[config.mk]
export PLATFORM = asap7
export DESIGN_NAME = display_frame_generator
export DESIGN_NICKNAME = d
export VERILOG_FILES = /design/src/rtl/display_pkg.sv /design/src/rtl/bin2bcd_serial.sv /design/src/rtl/display_frame_generator.sv
export SDC_FILE = /design/constraint.sdc
export NUM_CORES = 1
export LEC_CHECK = 0
export ABC_AREA = 1
export BUFFER_PORTS_ARGS = -buffer_cell BUFx2_ASAP7_75t_R
export CAP_MARGIN = 20
export CORE_MARGIN = 2.5
export CORE_UTILIZATION = 54
export CORNER = TC
export DETAILED_ROUTE_END_ITERATION = 16
export HOLD_SLACK_MARGIN = 15.0
export PLACE_DENSITY = 0.75
export REMOVE_ABC_BUFFERS = 1
export SYNTH_ARGS = -nofsm -noshare
export SYNTH_HDL_FRONTEND = slang
export SYNTH_SLANG_ARGS = --single-unit
[constraint.sdc]
# times in ps, capacitances in fF
create_clock -name clock -period 310 [get_ports clock]
set_clock_uncertainty 15 [all_clocks]
set_input_delay 62 -clock clock [delete_from_list [all_inputs] [get_ports clock]]
set_output_delay 62 -clock clock [all_outputs]
set_load 3 [all_outputs]
[src/rtl/display_pkg.sv]
// display_pkg
// Shared glyph definitions for the 7-segment frame generator.
// A glyph is a 6-bit code: 0..9 are decimal digits, the letter constants
// below name the label glyphs, and GLYPH_BLANK switches a position off.
package display_pkg;

    typedef logic [5:0] glyph_t;

    localparam glyph_t GLYPH_BLANK = 6'h3F;

    localparam glyph_t GLYPH_A = 6'h0A;
    localparam glyph_t GLYPH_E = 6'h0E;
    localparam glyph_t GLYPH_J = 6'h13;
    localparam glyph_t GLYPH_N = 6'h17;
    localparam glyph_t GLYPH_O = 6'h18;
    localparam glyph_t GLYPH_P = 6'h19;
    localparam glyph_t GLYPH_R = 6'h1B;

endpackage

[src/rtl/bin2bcd_serial.sv]
// bin2bcd_serial
// Serial double-dabble binary-to-BCD converter, one value bit per cycle,
// MSB first.
//   clock, reset_n : system clock, asynchronous active-low reset
//   start          : captures value and (re)starts a conversion, even mid-run
//   value          : unsigned binary input
//   busy           : high for exactly VALUE_WIDTH cycles after start
//   done           : one-cycle pulse after the last bit has been shifted in
//   bcd            : DIGITS packed BCD nibbles, digit 0 in the low nibble
//   carry          : sticky flag, the value needed more than DIGITS digits
module bin2bcd_serial #(
    parameter int VALUE_WIDTH = 32,
    parameter int DIGITS      = 8
) (
    input  logic                   clock,
    input  logic                   reset_n,
    input  logic                   start,
    input  logic [VALUE_WIDTH-1:0] value,
    output logic                   busy,
    output logic                   done,
    output logic [DIGITS*4-1:0]    bcd,
    output logic                   carry
);

    localparam int CW = $clog2(VALUE_WIDTH + 1);

    logic [VALUE_WIDTH-1:0] shift_q;
    logic [DIGITS*4-1:0]    bcd_q, bcd_d, adjusted;
    logic [CW-1:0]          count_q;
    logic                   busy_q, done_q, carry_q, carry_d;
    logic [3:0]             nibble;

    // Add-3 correction on every nibble >= 5, then shift in the next bit.
    // A bit leaving the top nibble is a decimal carry past DIGITS; dropping
    // it leaves the lower digits equal to the value modulo 10^DIGITS.
    always_comb begin
        adjusted = '0;
        nibble   = '0;
        for (int i = 0; i < DIGITS; i++) begin
            nibble = bcd_q[i*4 +: 4];
            adjusted[i*4 +: 4] = (nibble >= 4'd5) ? nibble + 4'd3 : nibble;
        end
        bcd_d   = {adjusted[DIGITS*4-2:0], shift_q[VALUE_WIDTH-1]};
        carry_d = carry_q | adjusted[DIGITS*4-1];
    end

    // Conversion sequencer; start always wins so a new load aborts a run
    // without ever producing a done for the aborted value.
    always_ff @(posedge clock or negedge reset_n) begin
        if (!reset_n) begin
            shift_q <= '0;
            bcd_q   <= '0;
            count_q <= '0;
            busy_q  <= 1'b0;
            done_q  <= 1'b0;
            carry_q <= 1'b0;
        end else begin
            done_q <= 1'b0;
            if (start) begin
                shift_q <= value;
                bcd_q   <= '0;
                carry_q <= 1'b0;
                count_q <= CW'(VALUE_WIDTH);
                busy_q  <= 1'b1;
            end else if (busy_q) begin
                shift_q <= shift_q << 1;
                bcd_q   <= bcd_d;
                carry_q <= carry_d;
                count_q <= count_q - CW'(1);
                if (count_q == CW'(1)) begin
                    busy_q <= 1'b0;
                    done_q <= 1'b1;
                end
            end
        end
    end

    assign busy  = busy_q;
    assign done  = done_q;
    assign bcd   = bcd_q;
    assign carry = carry_q;

endmodule

[src/rtl/display_frame_generator.sv]
// display_frame_generator
// Builds a multi-digit 7-segment frame: the low field_digits positions show
// the decimal value (optionally with leading zeros blanked), the remaining
// positions show per-position label glyphs. One position can blink.
//   clock, reset_n   : system clock, asynchronous active-low reset
//   load             : one-cycle strobe latching a new frame description
//   value            : unsigned number to display
//   field_digits     : number of low positions used by the value (clamped)
//   label_code       : glyphs for positions at or above field_digits
//   lz_blank         : blank leading zeros in the value field
//   dp_mask          : decimal points of the frame
//   blink_en/pos     : live blink control, applied with one register stage
//   display_code/dp  : registered frame outputs, 6'h3F = blank
//   busy             : conversion running
//   done             : one-cycle pulse when a new frame is shown
//   overflow         : last frame's value did not fit its field
module display_frame_generator
    import display_pkg::*;
#(
    parameter int DIGITS      = 8,
    parameter int VALUE_WIDTH = 32,
    parameter int BLINK_DIV   = 10000000
) (
    input  logic                         clock,
    input  logic                         reset_n,
    input  logic                         load,
    input  logic [VALUE_WIDTH-1:0]       value,
    input  logic [$clog2(DIGITS+1)-1:0]  field_digits,
    input  glyph_t [DIGITS-1:0]          label_code,
    input  logic                         lz_blank,
    input  logic [DIGITS-1:0]            dp_mask,
    input  logic                         blink_en,
    input  logic [$clog2(DIGITS)-1:0]    blink_pos,
    output glyph_t [DIGITS-1:0]          display_code,
    output logic [DIGITS-1:0]            display_dp,
    output logic                         busy,
    output logic                         done,
    output logic                         overflow
);

    localparam int FW = $clog2(DIGITS + 1);
    localparam int PW = $clog2(DIGITS);
    localparam int BW = (BLINK_DIV > 1) ? $clog2(BLINK_DIV) : 1;

    logic                  convBusy, convDone, convCarry;
    logic [DIGITS*4-1:0]   convBcd;

    logic [FW-1:0]         field_q;
    glyph_t [DIGITS-1:0]   label_q;
    logic                  lzBlank_q;
    logic [DIGITS-1:0]     dpMask_q;

    glyph_t [DIGITS-1:0]   frame_q, frame_d, newFrame;
    glyph_t [DIGITS-1:0]   code_q, code_d;
    logic [DIGITS-1:0]     dp_q;
    logic                  overflow_q, overflow_d;
    logic                  done_q;
    logic [BW-1:0]         blinkCnt_q;
    logic                  blinkPhase_q;

    logic                  seenNonzero;
    logic [3:0]            digit;

    bin2bcd_serial #(
        .VALUE_WIDTH (VALUE_WIDTH),
        .DIGITS      (DIGITS)
    ) u_conv (
        .clock   (clock),
        .reset_n (reset_n),
        .start   (load),
        .value   (value),
        .busy    (convBusy),
        .done    (convDone),
        .bcd     (convBcd),
        .carry   (convCarry)
    );

    // Frame assembly, scanned from the top position down so "seen a nonzero
    // digit yet" marks where leading-zero blanking stops. Digits that fall
    // outside the field only contribute to overflow.
    always_comb begin
        seenNonzero = 1'b0;
        overflow_d  = convCarry;
        newFrame    = '0;
        digit       = '0;
        for (int i = DIGITS - 1; i >= 0; i--) begin
            digit = convBcd[i*4 +: 4];
            if (FW'(i) < field_q) begin
                if (digit != 4'd0) begin
                    seenNonzero = 1'b1;
                end
                if (lzBlank_q && !seenNonzero && i != 0) begin
                    newFrame[i] = GLYPH_BLANK;
                end else begin
                    newFrame[i] = {2'b00, digit};
                end
            end else begin
                newFrame[i] = label_q[i];
                if (digit != 4'd0) begin
                    overflow_d = 1'b1;
                end
            end
        end
        frame_d = convDone ? newFrame : frame_q;
        code_d  = frame_d;
        for (int i = 0; i < DIGITS; i++) begin
            if (blink_en && blinkPhase_q && (blink_pos == PW'(i))) begin
                code_d[i] = GLYPH_BLANK;
            end
        end
    end

    // Input capture, frame commit on converter done, and the free-running
    // blink timebase. The blanked view is re-registered every cycle so blink
    // control acts live on the held frame.
    always_ff @(posedge clock or negedge reset_n) begin
        if (!reset_n) begin
            field_q      <= '0;
            label_q      <= {DIGITS{GLYPH_BLANK}};
            lzBlank_q    <= 1'b0;
            dpMask_q     <= '0;
            frame_q      <= {DIGITS{GLYPH_BLANK}};
            code_q       <= {DIGITS{GLYPH_BLANK}};
            dp_q         <= '0;
            overflow_q   <= 1'b0;
            done_q       <= 1'b0;
            blinkCnt_q   <= '0;
            blinkPhase_q <= 1'b0;
        end else begin
            if (load) begin
                field_q   <= (field_digits > FW'(DIGITS)) ? FW'(DIGITS) : field_digits;
                label_q   <= label_code;
                lzBlank_q <= lz_blank;
                dpMask_q  <= dp_mask;
            end
            frame_q <= frame_d;
            code_q  <= code_d;
            done_q  <= convDone;
            if (convDone) begin
                dp_q       <= dpMask_q;
                overflow_q <= overflow_d;
            end
            if (blinkCnt_q == BW'(BLINK_DIV - 1)) begin
                blinkCnt_q   <= '0;
                blinkPhase_q <= ~blinkPhase_q;
            end else begin
                blinkCnt_q <= blinkCnt_q + BW'(1);
            end
        end
    end

    assign display_code = code_q;
    assign display_dp   = dp_q;
    assign busy         = convBusy;
    assign done         = done_q;
    assign overflow     = overflow_q;

endmodule
[asap7_excerpts/config.mk]
# Excerpt of asap7/config.mk
# A value set with ?= is a default, which the design's own settings replace.
export DONT_USE_CELLS          = *x1p*_ASAP7* *xp*_ASAP7*
export DONT_USE_CELLS          += SDF* ICG*
export PLACE_DENSITY ?= 0.60
export MIN_ROUTING_LAYER       ?= M2
export MIN_CLK_ROUTING_LAYER   ?= M4
export MAX_ROUTING_LAYER       ?= M7
[asap7_excerpts/tech.lef]
# Excerpt of asap7/lef/asap7_tech_1x_201209.lef
LAYER M2
  TYPE ROUTING ;
  DIRECTION HORIZONTAL ;
  WIDTH 0.018 ;
  PITCH 0.045 0.036 ;
END M2
LAYER M3
  TYPE ROUTING ;
  DIRECTION VERTICAL ;
  PITCH 0.036 ;
  WIDTH 0.018 ;
END M3
LAYER M4
  TYPE ROUTING ;
  DIRECTION HORIZONTAL ;
  PITCH 0.048 ;
  WIDTH 0.024 ;
END M4
LAYER M5
  TYPE ROUTING ;
  DIRECTION VERTICAL ;
  PITCH 0.048 ;
  WIDTH 0.024 ;
END M5
LAYER M6
  TYPE ROUTING ;
  DIRECTION HORIZONTAL ;
  PITCH 0.064 ;
  WIDTH 0.032 ;
END M6
LAYER M7
  TYPE ROUTING ;
  DIRECTION VERTICAL ;
  PITCH 0.064 ;
  WIDTH 0.032 ;
  TYPE ROUTING ;
  DIRECTION VERTICAL ;
END M7
# Excerpt of asap7/lef/asap7sc7p5t_28_R_1x_220121a.lef
SITE asap7sc7p5t
  CLASS CORE ;
  SIZE 0.054 BY 0.270 ;
END asap7sc7p5t
[asap7_excerpts/setRC.tcl]
# Excerpt of asap7/setRC.tcl
# kohm/um and fF/um, for estimates until the routed wires are extracted.
set_layer_rc -layer M2 -resistance 4.62311E-02 -capacitance 1.84542E-01
set_layer_rc -layer M3 -resistance 3.63251E-02 -capacitance 1.53955E-01
set_layer_rc -layer M4 -resistance 2.03083E-02 -capacitance 1.89434E-01
set_layer_rc -layer M5 -resistance 1.93005E-02 -capacitance 1.71593E-01
set_layer_rc -layer M6 -resistance 1.18619E-02 -capacitance 1.76146E-01
set_layer_rc -layer M7 -resistance 1.25311E-02 -capacitance 1.47030E-01
set_wire_rc -signal -resistance 3.23151E-02 -capacitance 1.73323E-01
set_wire_rc -clock -resistance 5.13971E-02 -capacitance 1.44549E-01
[asap7_excerpts/cells.lib]
/* Parts of the Liberty data used for synthesis and timing (excerpt, values as in the source). It
   holds, for a selection of cell families, the type with the most total area after synthesis of the
   first run. It also covers part of the worst setup path after synthesis of the first run. Some of
   that path's arcs have their delay table, in full. Of an arc's conditions, only those that set its
   delay on the path are kept. Further tables are examples, with their first few index points only.
   Units and nominal conditions, the same in each file, are given once. Everything else is left out.
   */
/* asap7/lib/NLDM/asap7sc7p5t_AO_RVT_TT_nldm_211120.lib.gz */
library (asap7sc7p5t_AO_RVT_TT_nldm_211120) {
  delay_model : table_lookup;
  capacitive_load_unit (1,ff);
  leakage_power_unit : "1pW";
  time_unit : "1ps";
  voltage_unit : "1V";
  nom_temperature : 25;
  nom_voltage : 0.7;
  operating_conditions (PVT_0P7V_25C) {
    process : 1;
    temperature : 25;
    voltage : 0.7;
  }
  lu_table_template (delay_template_7x7_x1) {
    variable_1 : input_net_transition;
    variable_2 : total_output_net_capacitance;
  }
  cell (AO21x1_ASAP7_75t_R) {
    area : 0.08748;
    pin (Y) {
      direction : output;
      function : "(A1 * A2) + (B)";
      max_capacitance : 46.08;
      timing () {
        related_pin : "B";
        timing_sense : positive_unate;
        timing_type : combinational;
        when : "(!A1 * A2)";
        cell_fall (delay_template_7x7_x1) {
          index_1 ("5, 10, 20, 40, 80, 160, 320");
          index_2 ("0.72, 1.44, 2.88, 5.76, 11.52, 23.04, 46.08");
          values ( \
            "20.81, 23.8612, 29.1279, 38.7999, 57.5879, 94.9455, 169.559", \
            "22.0584, 25.1099, 30.3734, 40.0511, 58.8442, 96.2096, 170.819", \
            "24.6174, 27.6486, 32.9208, 42.6057, 61.4042, 98.7667, 173.379", \
            "28.9417, 32.0751, 37.433, 47.1668, 65.987, 103.329, 177.942", \
            "35.149, 38.4277, 43.9538, 53.8348, 72.8262, 110.203, 184.794", \
            "44.1108, 47.6239, 53.3742, 63.4855, 82.4563, 120.003, 194.66", \
            "57.3373, 61.3034, 67.5283, 77.9373, 96.9572, 134.506, 209.271" \
          );
        }
      }
    }
    pin (A1) {
      direction : input;
      capacitance : 0.556025;
    }
    pin (A2) {
      direction : input;
      capacitance : 0.57002;
    }
    pin (B) {
      direction : input;
      capacitance : 0.570737;
    }
  }
}
/* asap7/lib/NLDM/asap7sc7p5t_INVBUF_RVT_TT_nldm_220122.lib.gz */
library (asap7sc7p5t_INVBUF_RVT_TT_nldm_211120) {
  lu_table_template (delay_template_7x7_x1) {
    variable_1 : input_net_transition;
    variable_2 : total_output_net_capacitance;
  }
  cell (BUFx6f_ASAP7_75t_R) {
    area : 0.1458;
    pin (Y) {
      direction : output;
      function : "A";
      max_capacitance : 184.32;
      timing () {
        related_pin : "A";
        timing_sense : positive_unate;
        timing_type : combinational;
        cell_fall (delay_template_7x7_x1) {
          index_1 ("5, 10, 20, 40, 80, 160, 320");
          index_2 ("2.88, 5.76, 11.52, 23.04, 46.08, 92.16, 184.32");
          values ( \
            "15.8558, 18.1043, 21.8641, 28.5753, 41.4033, 66.7055, 117.228", \
            "17.6858, 19.9362, 23.7036, 30.4251, 43.2495, 68.5685, 119.083", \
            "21.2604, 23.4789, 27.2467, 33.9522, 46.7578, 72.028, 122.543", \
            "27.2737, 29.6023, 33.501, 40.2615, 53.0502, 78.4474, 128.971", \
            "35.5785, 38.1133, 42.1747, 49.1103, 61.9839, 87.2891, 137.748", \
            "46.8189, 49.6562, 54.0969, 61.3466, 74.2953, 99.6163, 150.213", \
            "62.2754, 65.5446, 70.569, 78.3292, 91.6669, 116.761, 167" \
          );
        }
      }
    }
    pin (A) {
      direction : input;
      capacitance : 1.20287;
    }
  }
  cell (INVx1_ASAP7_75t_R) {
    area : 0.04374;
    leakage_power () {
      value : 51.1588;
    }
    pin (Y) {
      direction : output;
      function : "!A";
      max_capacitance : 46.08;
    }
    pin (A) {
      direction : input;
      capacitance : 0.619928;
    }
  }
}
/* asap7/lib/NLDM/asap7sc7p5t_SEQ_RVT_TT_nldm_220123.lib */
library (asap7sc7p5t_SEQ_RVT_TT_nldm_220123) {
  power_lut_template (passive_power_template_7x1) {
    variable_1 : input_transition_time;
  }
  cell (DFFASRHQNx1_ASAP7_75t_R) {
    area : 0.37908;
    leakage_power () {
      value : 288.555;
    }
    pin (QN) {
      direction : output;
      function : "IQN";
      max_capacitance : 46.08;
    }
    pin (CLK) {
      direction : input;
      capacitance : 0.462899;
      internal_power () {
        when : "(!D * !RESETN * !SETN * !QN)";
        rise_power (passive_power_template_7x1) {
          index_1 ("5, 10, 20");
          values ( \
            "0.267014, 0.264108, 0.259228" \
          );
        }
      }
    }
    pin (D) {
      direction : input;
      capacitance : 0.561679;
    }
    pin (RESETN) {
      direction : input;
      capacitance : 0.73979;
    }
    pin (SETN) {
      direction : input;
      capacitance : 1.07945;
    }
    ff (IQN,IQNN) {
      clear : "!SETN";
      clocked_on : "CLK";
      next_state : "!D";
      preset : "!RESETN";
    }
  }
}
/* asap7/lib/NLDM/asap7sc7p5t_SIMPLE_RVT_TT_nldm_211120.lib.gz */
library (asap7sc7p5t_SIMPLE_RVT_TT_nldm_211120) {
  cell (NOR2x1_ASAP7_75t_R) {
    area : 0.08748;
    leakage_power () {
      value : 82.0628;
    }
    pin (Y) {
      direction : output;
      function : "(!A * !B)";
      max_capacitance : 46.08;
    }
    pin (A) {
      direction : input;
      capacitance : 1.00136;
    }
    pin (B) {
      direction : input;
      capacitance : 1.01718;
    }
  }
}
After elaboration in Yosys (flattened, before gate mapping)
Cells that the tools add are included.
{"block": "op_classes", "add_sub_neg": 10, "order_cmp": 17, "eq_ne": 9, "mux": 84, "n_bitwise": 2, "reduce_logical": 33}
{"op": "6-bit 2-to-1 mux", "n": 25}
{"op": "32-bit 2-to-1 mux", "n": 4}
{"op": "48-bit 2-to-1 mux", "n": 1}
{"op": "1-bit 2-to-1 mux", "n": 44}
{"op": "4-bit 2-to-1 mux", "n": 9}
{"op": "4-bit by 2-bit adder with 4-bit output, second input constant", "n": 8}
{"op": "4-bit by 3-bit greater-or-equal comparator with 1-bit output, second input constant", "n": 8}
{"op": "4-bit nonzero test", "n": 8}
{"op": "24-bit by 1-bit adder with 24-bit output, second input constant", "n": 1}
{"op": "24-bit == test, second input constant", "n": 1}
{"op": "24-bit 2-to-1 mux", "n": 1}
{"op": "1-bit logical AND", "n": 16}
{"op": "3-bit by 4-bit less-than comparator with 1-bit output, first input constant", "n": 4}
{"op": "3-bit == test, second input constant", "n": 4}
{"op": "1-bit by 4-bit less-than comparator with 1-bit output, first input constant", "n": 2}
{"op": "2-bit by 4-bit less-than comparator with 1-bit output, first input constant", "n": 2}
{"op": "1-bit logical NOT", "n": 7}
{"op": "3-bit by 2-bit == test with 1-bit output, second input constant", "n": 2}
{"op": "6-bit by 1-bit == test with 1-bit output, second input constant", "n": 1}
{"op": "6-bit by 1-bit subtractor with 6-bit output, second input constant", "n": 1}
{"op": "4-bit > comparator, second input constant", "n": 1}
{"op": "3-bit by 1-bit == test with 1-bit output, second input constant", "n": 1}
{"op": "3-bit logical NOT", "n": 1}
{"op": "2-bit nonzero test", "n": 1}
{"op": "2 further kinds", "n": 2}
{"block": "word_totals", "regBits": 265, "inputBits": 100}

Logic depth before layout (Yosys ltp)
Gate-level depths: netlist of the first run.
{"block": "depth", "ltp_word": 27, "mapped_depth": 10, "mapped_depth_nobuf": 9}

By module
A second synthesis of the first run with hierarchy kept.
{"block": "hier_totals", "cells_unflattened": 1286, "hier_area_um2": 192.631}
{"module": "display_frame_generator", "instances": 1, "cells_each": 882, "area_per_inst_um2": 133.859, "seq_area_each_um2": 72.783}
{"module": "bin2bcd_serial", "instances": 1, "cells_each": 404, "area_per_inst_um2": 58.772, "seq_area_each_um2": 27.673}

Worst setup path before layout of the first run
No wires, ideal clock.
{"block": "synth_path", "kind": "register to register", "from": "reg field_q[3]", "to": "reg code_q (netlist bit display_code[13])", "setup_time_ps": 24.4, "arrival_ps": 289.6, "t_required_ps": 270.6, "slack_ps": -19.0, "stages_incl_launch_ff": 10, "synth_period_minus_slack_ps": 329.0, "path_cell_list": "DFFASRHQNx1 INVx3 AO21x1 BUFx6f OA21x2 AOI21x1 NAND3x2 NOR2x2 AOI21x1 OAI21x1"}
{"item": "from (decl)", "line_no": "display_frame_generator.sv:48", "source": "logic [FW-1:0] field_q;"}
{"item": "from (signal assigned)", "line_no": "display_frame_generator.sv:131", "source": "field_q <= (field_digits > FW'(DIGITS)) ? FW'(DIGITS) : field_digits;"}
{"item": "to (signal assigned)", "line_no": "display_frame_generator.sv:123", "source": "code_q <= {DIGITS{GLYPH_BLANK}};"}
{"item": "to (signal assigned)", "line_no": "display_frame_generator.sv:137", "source": "code_q <= code_d;"}
{"item": "to (decl)", "line_no": "display_frame_generator.sv:54", "source": "glyph_t [DIGITS-1:0] code_q, code_d;"}

Use of the excerpt's cells after synthesis of the first run
{"cell": "DFFASRHQNx1", "n": 265, "total_area_um2": 100.456}
{"cell": "NOR2x1", "n": 144, "total_area_um2": 12.597}
{"cell": "INVx1", "n": 207, "total_area_um2": 9.054}
{"cell": "AO21x1", "n": 99, "total_area_um2": 8.661}
{"cell": "BUFx6f", "n": 1, "total_area_um2": 0.146}
{"cell": "types not in the excerpt (30)", "n": 501, "total_area_um2": 53.275}
{"cell": "total", "n": 1217, "total_area_um2": 184.189}

Cell delays on the worst setup path before layout of the first run
No wires, ideal clock.
{"block": "synth_path_start", "kind": "register to register", "launch_clock_arrival_ps": 0.0}
{"cell": "DFFASRHQNx1", "arc": "CLK to QN", "edges": "rise to rise", "in_slew_ps": 0.0, "output_load_fF": 5.51, "cell_delay_ps": 76.2, "out_arrival_ps": 76.2}
{"cell": "INVx3", "arc": "A to Y", "edges": "rise to fall", "in_slew_ps": 61.2, "output_load_fF": 2.24, "cell_delay_ps": 15.0, "out_arrival_ps": 91.2}
{"cell": "AO21x1", "arc": "B to Y", "edges": "fall to fall", "in_slew_ps": 17.3, "output_load_fF": 1.77, "cell_delay_ps": 28.2, "out_arrival_ps": 119.4}
{"cell": "BUFx6f", "arc": "A to Y", "edges": "fall to fall", "in_slew_ps": 16.7, "output_load_fF": 6.07, "cell_delay_ps": 22.5, "out_arrival_ps": 141.9}
{"cell": "OA21x2", "arc": "B to Y", "edges": "fall to fall", "in_slew_ps": 11.7, "output_load_fF": 4.82, "cell_delay_ps": 25.8, "out_arrival_ps": 167.6}
{"cell": "AOI21x1", "arc": "A1 to Y", "edges": "fall to rise", "in_slew_ps": 22.6, "output_load_fF": 5.91, "cell_delay_ps": 34.9, "out_arrival_ps": 202.5}
{"cell": "NAND3x2", "arc": "A to Y", "edges": "rise to fall", "in_slew_ps": 58.5, "output_load_fF": 7.90, "cell_delay_ps": 30.1, "out_arrival_ps": 232.6}
{"cell": "NOR2x2", "arc": "B to Y", "edges": "fall to rise", "in_slew_ps": 39.8, "output_load_fF": 4.82, "cell_delay_ps": 25.5, "out_arrival_ps": 258.0}
{"cell": "AOI21x1", "arc": "A2 to Y", "edges": "rise to fall", "in_slew_ps": 32.2, "output_load_fF": 1.97, "cell_delay_ps": 17.2, "out_arrival_ps": 275.2}
{"cell": "OAI21x1", "arc": "A2 to Y", "edges": "fall to rise", "in_slew_ps": 25.0, "output_load_fF": 0.56, "cell_delay_ps": 14.4, "out_arrival_ps": 289.6}
{"block": "synth_path_end", "arrival_ps": 289.6, "t_required_ps": 270.6, "slack_ps": -19.0}

==> results of run 1 <==
per-stage QoR:
stage               hold slack [ps]  total power, mW  setup slack (ps)  instance area [µm²]  util [%]
floorplan                      20.3             1.68              -393                  191         -
global placement               37.2             1.92            -0.414                  214      64.2
detailed placement             37.6             1.94             -6.26                  214      64.2
CTS                            17.3             2.84            -0.198                  241      72.4
global route                   17.0             2.93             -11.0                  242      72.7
finish                         21.3             2.83             -1.41                  242      72.7
cells in the final DEF (no fill, tap or decap), types with 2 or more instances in the layout:
master       synthesis  routed
AND2x2              72      71
AND3x1              21      21
AND4x1               6       6
AO21x1              99      98
AO221x1             34      34
AO22x1              18      18
AO32x1              21      21
AOI21x1             35      35
AOI22x1              8       8
BUFx10               0       7
BUFx2               58     423
BUFx3                0      71
BUFx4                0       6
BUFx6f               1       9
BUFx8                0      34
DFFASRHQNx1        265     265
INVx1              207     205
INVx2                2       4
INVx3                1       2
NAND2x1             61      59
NAND2x2              1       3
NAND3x1              3       3
NOR2x1             144     144
NOR2x2               3       3
NOR3x1               2       2
OA211x2             10      10
OA21x2              35      35
OAI21x1             46      46
OAI22x1              9       9
OR2x2               13      13
OR3x1               14      14
TIEHIx1              1     265
XOR2x2              21      21
worst max-delay path by stage:
stage / start / to / slack [ps] / cells after the start
after global routing: field_q[3]$_DFFE_PN0P_ / display_code[25]$_DFF_PN1_ / -11 / 10
after CTS: field_q[3]$_DFFE_PN0P_ / display_code[24]$_DFF_PN1_ / -0.2 / 10
after global placement: field_q[3]$_DFFE_PN0P_ / display_code[27]$_DFF_PN1_ / -0.4 / 10
final: field_q[3]$_DFFE_PN0P_ / display_code[24]$_DFF_PN1_ / -1 / 10
after floorplan: u_conv.done$_DFF_PN0_ / display_code[8]$_DFF_PN1_ / -393 / 5
after detailed placement: field_q[3]$_DFFE_PN0P_ / display_code[24]$_DFF_PN1_ / -6 / 10
worst max-delay path: stages, from the launching register on:
cell         delay (ps)
DFFASRHQNx1          75
INVx3                11
AO21x2               33
INVx2                12
NOR2x1               14
AOI21x1              31
BUFx3                31
NAND2x2              15
OAI21x1              18
AOI22x1              15
NAND2x1              17
metal layers:
layer	global-route usage, %	vias up	share of wire (%)
M1	-	5137	-
M2	18.8	7389	34
M3	18.8	866	51
M4	2.92	137	11
M5	1.99	4	3.3
M6	0	4	0
M7	0	-	0
cell families after synthesis:
kind of cell	Yosys count
flip-flops	265
XOR/XNOR	22
AO/OA/AOI/OAI	316
buffers and inverters	269
other	1
AND/OR/NAND/NOR	344
registers in the layout, indices dropped and copies added (netlist names), 4 cells and up:
name / flops
display_code: 48
field_q: 4
dpMask_q: 8
u_conv.count_q: 6
u_conv.bcd: 32
frame_q: 48
blinkCnt_q: 24
u_conv.shift_q: 32
label_q: 48
display_dp: 8
area by class of cell:
type	count	area [µm²]
Sequential cell	265	100
Fill cell	1625	90.8
Multi-Input combinational cell	682	70.3
Timing Repair Buffer	494	38.2
Tie cell	265	11.6
Inverter	210	9.27
Clock buffer	56	8.12
Tap cell	134	3.91
Clock inverter	2	0.423
repair_timing:
item | CTS | global route
endpoints found under the setup margin | 15 | 34
resized for setup | 5 | 1
endpoints found under the hold margin | 225 | 0
pin swaps | 1 | 8
setup buffers | 0 | 12
hold buffers | 254 | 0
power groups by stage:
stage | logic [mW] | registers, mW | clock network (mW)
after floorplan | 0.521 | 1.16 | 0
after global placement | 0.753 | 1.17 | 0
after detailed placement | 0.762 | 1.17 | 0
after CTS | 0.828 | 1.16 | 0.853
after global routing | 0.874 | 1.16 | 0.888
final | 0.827 | 1.16 | 0.848
==> impl_metrics.py, run 1 <==
metrics = {
    "run_status": {
        "status": "finished, violations left",
        "violations": "setup timing",
    },
    "clocking": {
        "clockRootBuffer": "BUFx4",
        "clk_latency_ps": 94,
        "clk_path_buf_depth": 3,
        "clk_pin_slew_ps": 15,
        "cts_tree": "done",
        "htreeDepth": 2,
        "cts_buffers": 34,
        "cts_sinks": 265,
    },
    "drt": {
        "drt_first_pass_iters": 4,
        "dr.first_iter.drc_count": 375,
        "num_vias": 13537,
        "routed-wl-m3_um": 2090,
        "ant_nets": 0,
        "wl_m2_um": 1380,
        "route.detailed.drc": 0,
        "vias_per_cell": 6.42,
        "routed_wl_um": 4070,
        "wl_per_cell_um": 1.93,
        "wl_m4_um": 466,
    },
    "setup_path": {
        "r2r-end": "display_code[24]$_DFF_PN1_",
        "critPathKind": "reg -> reg",
        "arrival_ps": 365,
        "required_ps": 364,
        "start_kind": "flip-flop",
        "r2r_cells": 10,
        "cp-end-kind": "flip-flop",
        "crit_path_max_fanout": 5,
        "r2r_slack_ps": -1,
        "reg2reg_from": "field_q[3]$_DFFE_PN0P_",
    },
    "min_path": {
        "hold_path_class": "in -> reg",
        "hold_end": "field_q[3]$_DFFE_PN0P_",
        "hold_depth": 5,
        "min_from": "field_digits[3]",
    },
    "power": {
        "p_sw_uw": 893,
        "p_comb_share_pct": 29.2,
        "p_sw_share_pct": 31.5,
        "p_leak_nw": 171,
        "p_int_mw": 1.94,
        "vdd_drop_max_uv": 3380,
        "pwr-share-seq_pct": 40.8,
        "clockPowerShare_pct": 29.9,
        "power_density_nw_per_um2": 11700,
    },
    "finish": {
        "area_growth_pct": 31.5,
        "fin_nets": 2052,
        "layout.cells.non_filler": 2108,
        "drive_gt1_share_pct": 36.4,
        "antennaDiodeCount": 0,
    },
    "placement": {
        "port_buffers": 158,
        "dp_cells": 1784,
        "dp_hpwl_um": 2810,
        "gp_congestion": 0.562,
    },
    "yosys": {
        "yosysTopAreaCell": "DFFASRHQNx1",
        "synth_compound_area_share_pct": 19.2,
        "synth_cells": 1217,
        "synth_common_cells": "265 x DFFASRHQNx1, 207 x INVx1, 144 x NOR2x1",
        "yosysMostFrequentCell": "DFFASRHQNx1",
        "avgSynthCellArea_um2": 0.151,
        "synth_top_area_share_pct": 54.5,
        "yosys_most_used_dff": "DFFASRHQNx1",
        "synth_comb_area_leader": "compound AO/OA/AOI/OAI gates",
        "syn_area_um2": 184,
        "ys_warn_count": 1,
        "synthAdderAreaFrac_pct": 0,
        "ys_types": 35,
        "synth_seq_cells": 265,
        "synthTopCellsByArea": "DFFASRHQNx1 55%, NOR2x1 6.8%, INVx1 4.9%",
        "synthSimpleGateAreaFrac_pct": 17.0,
        "async_reset_ff_share_pct": 100,
        "yosysSeqAreaShare_pct": 54.5,
        "synthXorXnorAreaFrac_pct": 1.92,
    },
    "flow_run": {
        "drv_cap": 0,
    },
    "die": {
        "initial_core_util_pct": 55.3,
        "core_area_um2": 333,
        "die_y_um": 23.5,
        "dieArea_um2": 551,
        "core.rowCount": 67,
        "die_x_um": 23.5,
        "pin_count": 159,
    },
    "sta": {
        "maxSlewViolCount": 0,
        "setup_viol": 5,
        "setup_ws_ps": -1.41,
        "slew_headroom_pct": 26.4,
        "fmax_mhz": 3210,
        "worst_slew_pin_slew_ps": 236,
        "hold_viol": 0,
        "rsz0062_at_grt": "yes",
        "fin_crit_sh_pct": 100,
        "final.min_clock_period_ps": 311,
        "finalSetupTns_ps": -5.46,
    },
    "global_route": {
        "grt_pass1_wl_um": 6460,
        "grt_max_degree": 74,
        "grt_pass1_vias": 12580,
        "grt-ovfl-total": 0,
        "track_usage_pct": 8.76,
    },
}
No activity file was read; power rests on OpenSTA's default activity.
==> run 2, diff against run 1 <==
--- a/config.mk
+++ b/config.mk
@@ -8,7 +8,6 @@
 export ABC_AREA = 1
 export BUFFER_PORTS_ARGS = -buffer_cell BUFx2_ASAP7_75t_R
 export CAP_MARGIN = 20
-export CORE_MARGIN = 2.5
 export CORE_UTILIZATION = 54
 export CORNER = TC
 export DETAILED_ROUTE_END_ITERATION = 16
==> constraint.sdc (replaced) <==
# times in ps, capacitances in fF
create_clock -name clock -period 310 [get_ports clock]
set_clock_uncertainty 15 [all_clocks]
set_input_delay 31 -clock clock [delete_from_list [all_inputs] [get_ports clock]]
set_output_delay 31 -clock clock [all_outputs]
set_load 3 [all_outputs]
==> run 2 against run 1 <==
  * The flow still finishes with violations (setup timing)
  * First-iteration DRC count rose by 7.5%
  * Cell area rose by 7.3%
  * Utilization grew 4.2 points
  * Hold slack got worse by 4.4 ps
  * Die area shrank 24%
  * Sequential power is essentially flat
  * Clock power up 1%
  * Critical path depth down 2
  * Flip-flop and latch count unchanged
  * Combinational power is 7.9% higher
  * Wire length grew 12%
  * Largest cell class unchanged
  * Fmax fell by 1.0%
==> impl_metrics.py, run 2 (synthesis gave the netlist of run 1 again) <==
metrics = {
    "setup_path": {
        "slowest_delay_ps": 76,
        "cp-end-kind": "flip-flop",
        "crit_path_max_fanout": 6,
        "cp_cell_sequence": "AND2x2 > INVx2 > AO21x1 > NAND2x1 > NAND3x2 > NOR2x2 > AOI21x1 > NOR2x1",
        "worst-path-buf-inv": 1,
        "arrival_ps": 390,
        "critPathKind": "reg -> reg",
        "required_ps": 385,
        "slowest_stage": "DFFASRHQNx1",
        "start_kind": "flip-flop",
        "cpLargestDelayFamily": "simple AND/OR/NAND/NOR gates",
    },
    "placement": {
        "dp_hpwl_um": 2550,
        "gp_congestion": 0.579,
        "pre_cts_ws_ps": -4.85,
        "port_buffers": 158,
    },
    "clocking": {
        "clockRootBuffer": "BUFx4",
        "clk_latency_ps": 104,
        "cts_buffers": 31,
        "cts_tree": "done",
        "clk_pin_slew_ps": 17,
        "cts_sinks": 265,
        "clk_path_buf_depth": 3,
        "htreeDepth": 1,
    },
    "drt": {
        "ant_nets": 0,
        "routed_wl_um": 4570,
        "route.detailed.drc": 0,
        "vias_per_cell": 6.46,
        "num_vias": 15222,
        "wl_per_cell_um": 1.94,
        "drt_first_pass_iters": 4,
        "dr.first_iter.drc_count": 403,
    },
    "die": {
        "die_y_um": 20.5,
        "initial_core_util_pct": 54.5,
        "pin_count": 159,
        "die_x_um": 20.5,
        "dieArea_um2": 419,
        "core.rowCount": 68,
        "core_area_um2": 338,
    },
    "power": {
        "vdd_drop_max_uv": 4820,
        "power_density_nw_per_um2": 11200,
        "p_leak_nw": 188,
    },
    "sta": {
        "fmax_mhz": 3180,
        "final.min_clock_period_ps": 315,
        "worst_slew_pin_slew_ps": 165,
        "rsz0062_at_grt": "yes",
        "hold_viol": 0,
        "setup_ws_ps": -4.65,
        "maxSlewViolCount": 0,
        "fin_crit_sh_pct": 101,
        "slew_headroom_pct": 48.4,
        "setup_viol": 3,
    },
    "min_path": {
        "hold_path_class": "in -> async",
    },
    "finish": {
        "final_common_cell": "BUFx2",
        "fin_nets": 2299,
        "layout_common_cells": "684 x BUFx2, 265 x DFFASRHQNx1, 265 x TIEHIx1",
        "drive_gt1_share_pct": 43.4,
        "antennaDiodeCount": 0,
        "final_util_pct": 76.9,
        "area_growth_pct": 41.2,
    },
    "global_route": {
        "grt_max_degree": 74,
        "grt_pass1_wl_um": 6600,
        "grt-ovfl-total": 0,
        "grt_pass1_vias": 13544,
        "track_usage_pct": 12.0,
    },
    "flow_run": {
        "drv_cap": 0,
    },
    "run_status": {
        "status": "finished, violations left",
        "violations": "setup timing",
    },
}
-- run 2: cell types whose count changed in the layout (fill, tap and decap cells not counted), moves of 2 or more --
cell   change
BUFx3     -14
BUFx8      +5
BUFx4      -2
BUFx2    +261
-- run 2: worst min-delay path, stage by stage --
cell and delay, ps:
BUFx2 13, BUFx2 16, BUFx2 16, BUFx8 20
BUFx2 16, BUFx2 62
-- run 2: path summary, 6_finish.rpt --
check                           cells after the start                    from                            end  slack (ps)
worst min-delay path                                6                 reset_n  u_conv.shift_q[0]$_DFFE_PN0P_          17
max in group asynchronous                           7                 reset_n          frame_q[40]$_DFF_PN1_          87
worst max-delay path                                8  field_q[3]$_DFFE_PN0P_          frame_q[17]$_DFF_PN1_          -5
min in group clock                                  7              dp_mask[2]        dpMask_q[2]$_DFFE_PN0P_          19
worst min register to register                      1   frame_q[41]$_DFF_PN1_          frame_q[41]$_DFF_PN1_          39
worst max register to register                      8  field_q[3]$_DFFE_PN0P_          frame_q[17]$_DFF_PN1_          -5
-- run 2: metal layers --
layer	part of all wire [%]	GRT usage, %	wire (µm)
M7	0	0	0
M6	0	0	0
M5	4.1	2.79	188
M4	11	2.64	491
M3	54	27.1	2480
M2	31	26.0	1420
-- run 2: power breakdown --
| part | switching, mW | total, mW | internal [mW] |
|---|---|---|---|
| Sequential | 0.0873 | 1.16 | 1.07 |
| Clock | 0.356 | 0.857 | 0.500 |
| Combinational | 0.474 | 0.892 | 0.419 |
-- run 2: cell type report --
class	instances	area, µm²
Sequential cell	265	100
Fill cell	1400	78.0
Multi-Input combinational cell	682	70.2
Timing Repair Buffer	744	56.2
Tie cell	265	11.6
Inverter	210	9.27
Clock buffer	54	8.30
Tap cell	136	3.97
Clock inverter	1	0.0729
-- run 2: through the flow --
step	power (mW)	TNS [ps]	hold WS, ps	area [µm²]	std cells
2_1_floorplan	1.68	-28659	-10.7	191	1422
3_3_place_gp	1.92	0	21.5	213	1778
3_5_place_dp	1.92	-15.5	22.3	213	1778
4_1_cts	2.86	0	-20.7	249	2202
5_1_grt	2.99	-186	14.6	260	2357
6_report	2.91	-5.92	16.9	260	2357
-- run 2: what timing repair did --
| item | in CTS | in global routing |
|---|---|---|
| hold buffers | 369 | 149 |
| gates resized for setup | 1 | 4 |
| endpoints found under the setup margin | 11 | 46 |
| pin swaps | 2 | 14 |
| endpoints found under the hold margin | 438 | 55 |
| setup buffers | 0 | 6 |
==> run 3, diff against run 2 <==
--- a/config.mk
+++ b/config.mk
@@ -16,4 +16,6 @@
 export REMOVE_ABC_BUFFERS = 1
 export SYNTH_ARGS = -nofsm -noshare
 export SYNTH_HDL_FRONTEND = slang
+export SYNTH_HIERARCHICAL = 1
+export SYNTH_MINIMUM_KEEP_SIZE = 0
 export SYNTH_SLANG_ARGS = --single-unit
==> run 3 against run 2 <==
  * The run now ends clean
  * Clock power fell by 5.5%
  * Global-route usage fell by 0.18 points
  * Cell area rose by 1.2%
  * First-iteration DRC count fell by 16%
  * Die area rose by 4.1%
  * Clock-buffer cell count rose by 1
  * Largest power group unchanged
==> impl_metrics.py, run 3 <==
metrics = {
    "run_status": {
        "status": "complete, no violations",
    },
    "yosys": {
        "yosysTopAreaCell": "DFFASRHQNx1",
        "avgSynthCellArea_um2": 0.150,
        "ys_types": 46,
        "yosysSeqAreaShare_pct": 52.1,
        "synth_cells": 1286,
        "syn_area_um2": 193,
        "yosys_most_used_dff": "DFFASRHQNx1",
        "synth_common_cells": "265 x DFFASRHQNx1, 191 x INVx1, 152 x NOR2x1",
        "yosysMostFrequentCell": "DFFASRHQNx1",
        "synth_seq_cells": 265,
        "synthTopCellsByArea": "DFFASRHQNx1 52%, NOR2x1 6.9%, AO21x1 5.2%",
        "ys_warn_count": 33,
        "synth_top_area_share_pct": 52.1,
        "async_reset_ff_share_pct": 100,
    },
    "clocking": {
        "cts_tree": "done",
        "clk_pin_slew_ps": 15,
        "cts_sinks": 265,
        "clk_latency_ps": 93,
        "cts_buffers": 34,
        "clockRootBuffer": "BUFx4",
        "htreeDepth": 2,
        "clk_path_buf_depth": 3,
    },
    "sta": {
        "final.min_clock_period_ps": 302,
        "slew_headroom_pct": 45.8,
        "rsz0062_at_grt": "yes",
        "setup_viol": 0,
        "hold_viol": 0,
        "hold-worst-slack_ps": 19.8,
        "fmax_mhz": 3310,
        "fin_crit_sh_pct": 97.5,
        "worst_slew_pin_slew_ps": 174,
        "finalSetupTns_ps": 0,
        "maxSlewViolCount": 0,
    },
    "die": {
        "core_area_um2": 351,
        "dieArea_um2": 436,
        "pin_count": 159,
        "die_x_um": 20.9,
        "core.rowCount": 69,
        "die_y_um": 20.9,
        "initial_core_util_pct": 54.9,
    },
    "drt": {
        "ant_nets": 0,
        "route.detailed.drc": 0,
        "num_vias": 15200,
        "drt_first_pass_iters": 4,
        "dr.first_iter.drc_count": 337,
        "routed_wl_um": 4370,
        "wl_per_cell_um": 1.85,
        "vias_per_cell": 6.42,
    },
    "setup_path": {
        "slowest_stage": "DFFASRHQNx1",
        "start_kind": "flip-flop",
        "path_common_cell": "INVx1",
        "cpLargestDelayFamily": "simple AND/OR/NAND/NOR gates",
        "slowest_delay_ps": 70,
        "crit_path_max_fanout": 5,
        "cp_cell_sequence": "INVx1 > OR4x1 > INVx1 > AND3x1 > NAND2x2 > AND2x4 > OAI21x1",
        "arrival_ps": 358,
        "worst-path-buf-inv": 2,
        "critPathKind": "reg -> reg",
        "required_ps": 365,
        "cp-end-kind": "flip-flop",
    },
    "finish": {
        "final_util_pct": 75.0,
        "drive_gt1_share_pct": 42.2,
        "fin_nets": 2311,
        "layout_common_cells": "626 x BUFx2, 265 x DFFASRHQNx1, 265 x TIEHIx1",
        "final_common_cell": "BUFx2",
        "seqCellArea_um2": 100,
        "multiInputGateArea_um2": 77.8,
        "layout.cells.non_filler": 2369,
        "area_growth_pct": 36.6,
        "antennaDiodeCount": 0,
        "fillers": 1619,
    },
    "min_path": {
        "hold_path_class": "in -> reg",
    },
    "global_route": {
        "grt_pass1_wl_um": 6830,
        "track_usage_pct": 11.9,
        "grt_max_degree": 76,
        "grt-ovfl-total": 0,
        "grt_pass1_vias": 14076,
    },
    "power": {
        "p_leak_nw": 193,
        "vdd_drop_max_uv": 4230,
        "power_density_nw_per_um2": 11400,
    },
    "flow_run": {
        "drv_cap": 0,
    },
    "placement": {
        "dp_hpwl_um": 2730,
        "dp_cells": 1854,
        "gp_congestion": 0.570,
        "port_buffers": 158,
    },
}
-- run 3: cell types whose count changed after synthesis, sizes merged, moves of 6 or more --
cell	delta
OAI21	+26
AO21	+16
AO32	-15
AND2	+13
OR2	+10
AO22	-9
OR3	+9
NAND2	+8
NAND3	+7
XNOR2	+7
AOI211	+6
NOR2	+6
-- run 3: metrics by stage --
stage	power, mW	cell area, µm²	worst slack (ps)
6_report	3.01	263	7.64
5_1_grt	3.10	263	-2.11
4_1_cts	2.99	257	5.61
3_5_place_dp	2.09	221	-5.96
3_3_place_gp	2.08	221	-0.589
2_1_floorplan	1.83	199	-251
-- run 3: area by class of cell --
| class | count | area share, % |
|---|---|---|
| Inverter | 206 | 3.56 |
| Timing Repair Buffer | 683 | 19.8 |
| Clock buffer | 55 | 2.94 |
| Multi-Input combinational cell | 756 | 29.6 |
| Sequential cell | 265 | 38.2 |
| Clock inverter | 1 | 0.0277 |
| Tie cell | 265 | 4.40 |
| Tap cell | 138 | 1.53 |
-- run 3: tightest hold or removal path: stages --
cell,delay [ps]
BUFx2,15
BUFx2,18
BUFx2,19
NOR2x1,10
BUFx2,21
AOI21x1,9
BUFx2,18
-- run 3: routing by layer --
metal	up-vias	GRT usage, %	wire length, µm	part of all wire [%]
M1	5707	-	-	-
M2	8337	27.3	1500	34
M7	-	0	0	0
M3	990	25.5	2300	53
M6	0	0	0	0
M5	0	2.77	161	3.7
M4	166	2.29	406	9.3
-- run 3: path summary, 6_finish.rpt --
| kind | start | endpoint | slack, ps | cells after the start |
|---|---|---|---|---|
| max | u_conv/bcd[11]$_DFFE_PN0P_ | display_code[16]$_DFF_PN1_ | 8 | 7 |
| min | field_digits[3] | field_q[3]$_DFFE_PN0P_ | 20 | 7 |
| max reg2reg | u_conv/bcd[11]$_DFFE_PN0P_ | display_code[16]$_DFF_PN1_ | 8 | 7 |
| min reg2reg | frame_q[1]$_DFF_PN1_ | frame_q[1]$_DFF_PN1_ | 39 | 1 |
| max in group asynchronous | reset_n | display_code[46]$_DFF_PN1_ | 101 | 8 |
| min in group asynchronous | reset_n | label_q[36]$_DFFE_PN1P_ | 31 | 7 |
-- run 3: kinds of logic (layout without fill, tap and decap cells) --
group	count (synthesis)	in the layout	share of synthesized area, %
flip-flops	265	265	52.1
AO/OA/AOI/OAI	321	321	18.3
buffers and inverters	263	945	7.57
other	2	265	0.0454
AND/OR/NAND/NOR	407	407	19.6
XOR/XNOR	28	28	2.33
-- run 3: timing repair --
| item | 4_1_cts | 5_1_grt |
|---|---|---|
| hold endpoints to repair | 426 | 38 |
| setup buffers | 1 | 2 |
| pin swaps | 0 | 6 |
| hold buffers | 383 | 73 |
| endpoints found under the setup margin | 25 | 15 |
-- run 3: where the power goes --
| group | switching, mW | leakage [nW] | internal, mW |
|---|---|---|---|
| clock | 0.354 | 10.1 | 0.456 |
| combinational | 0.508 | 139 | 0.459 |
| sequential | 0.0946 | 43.4 | 1.14 |
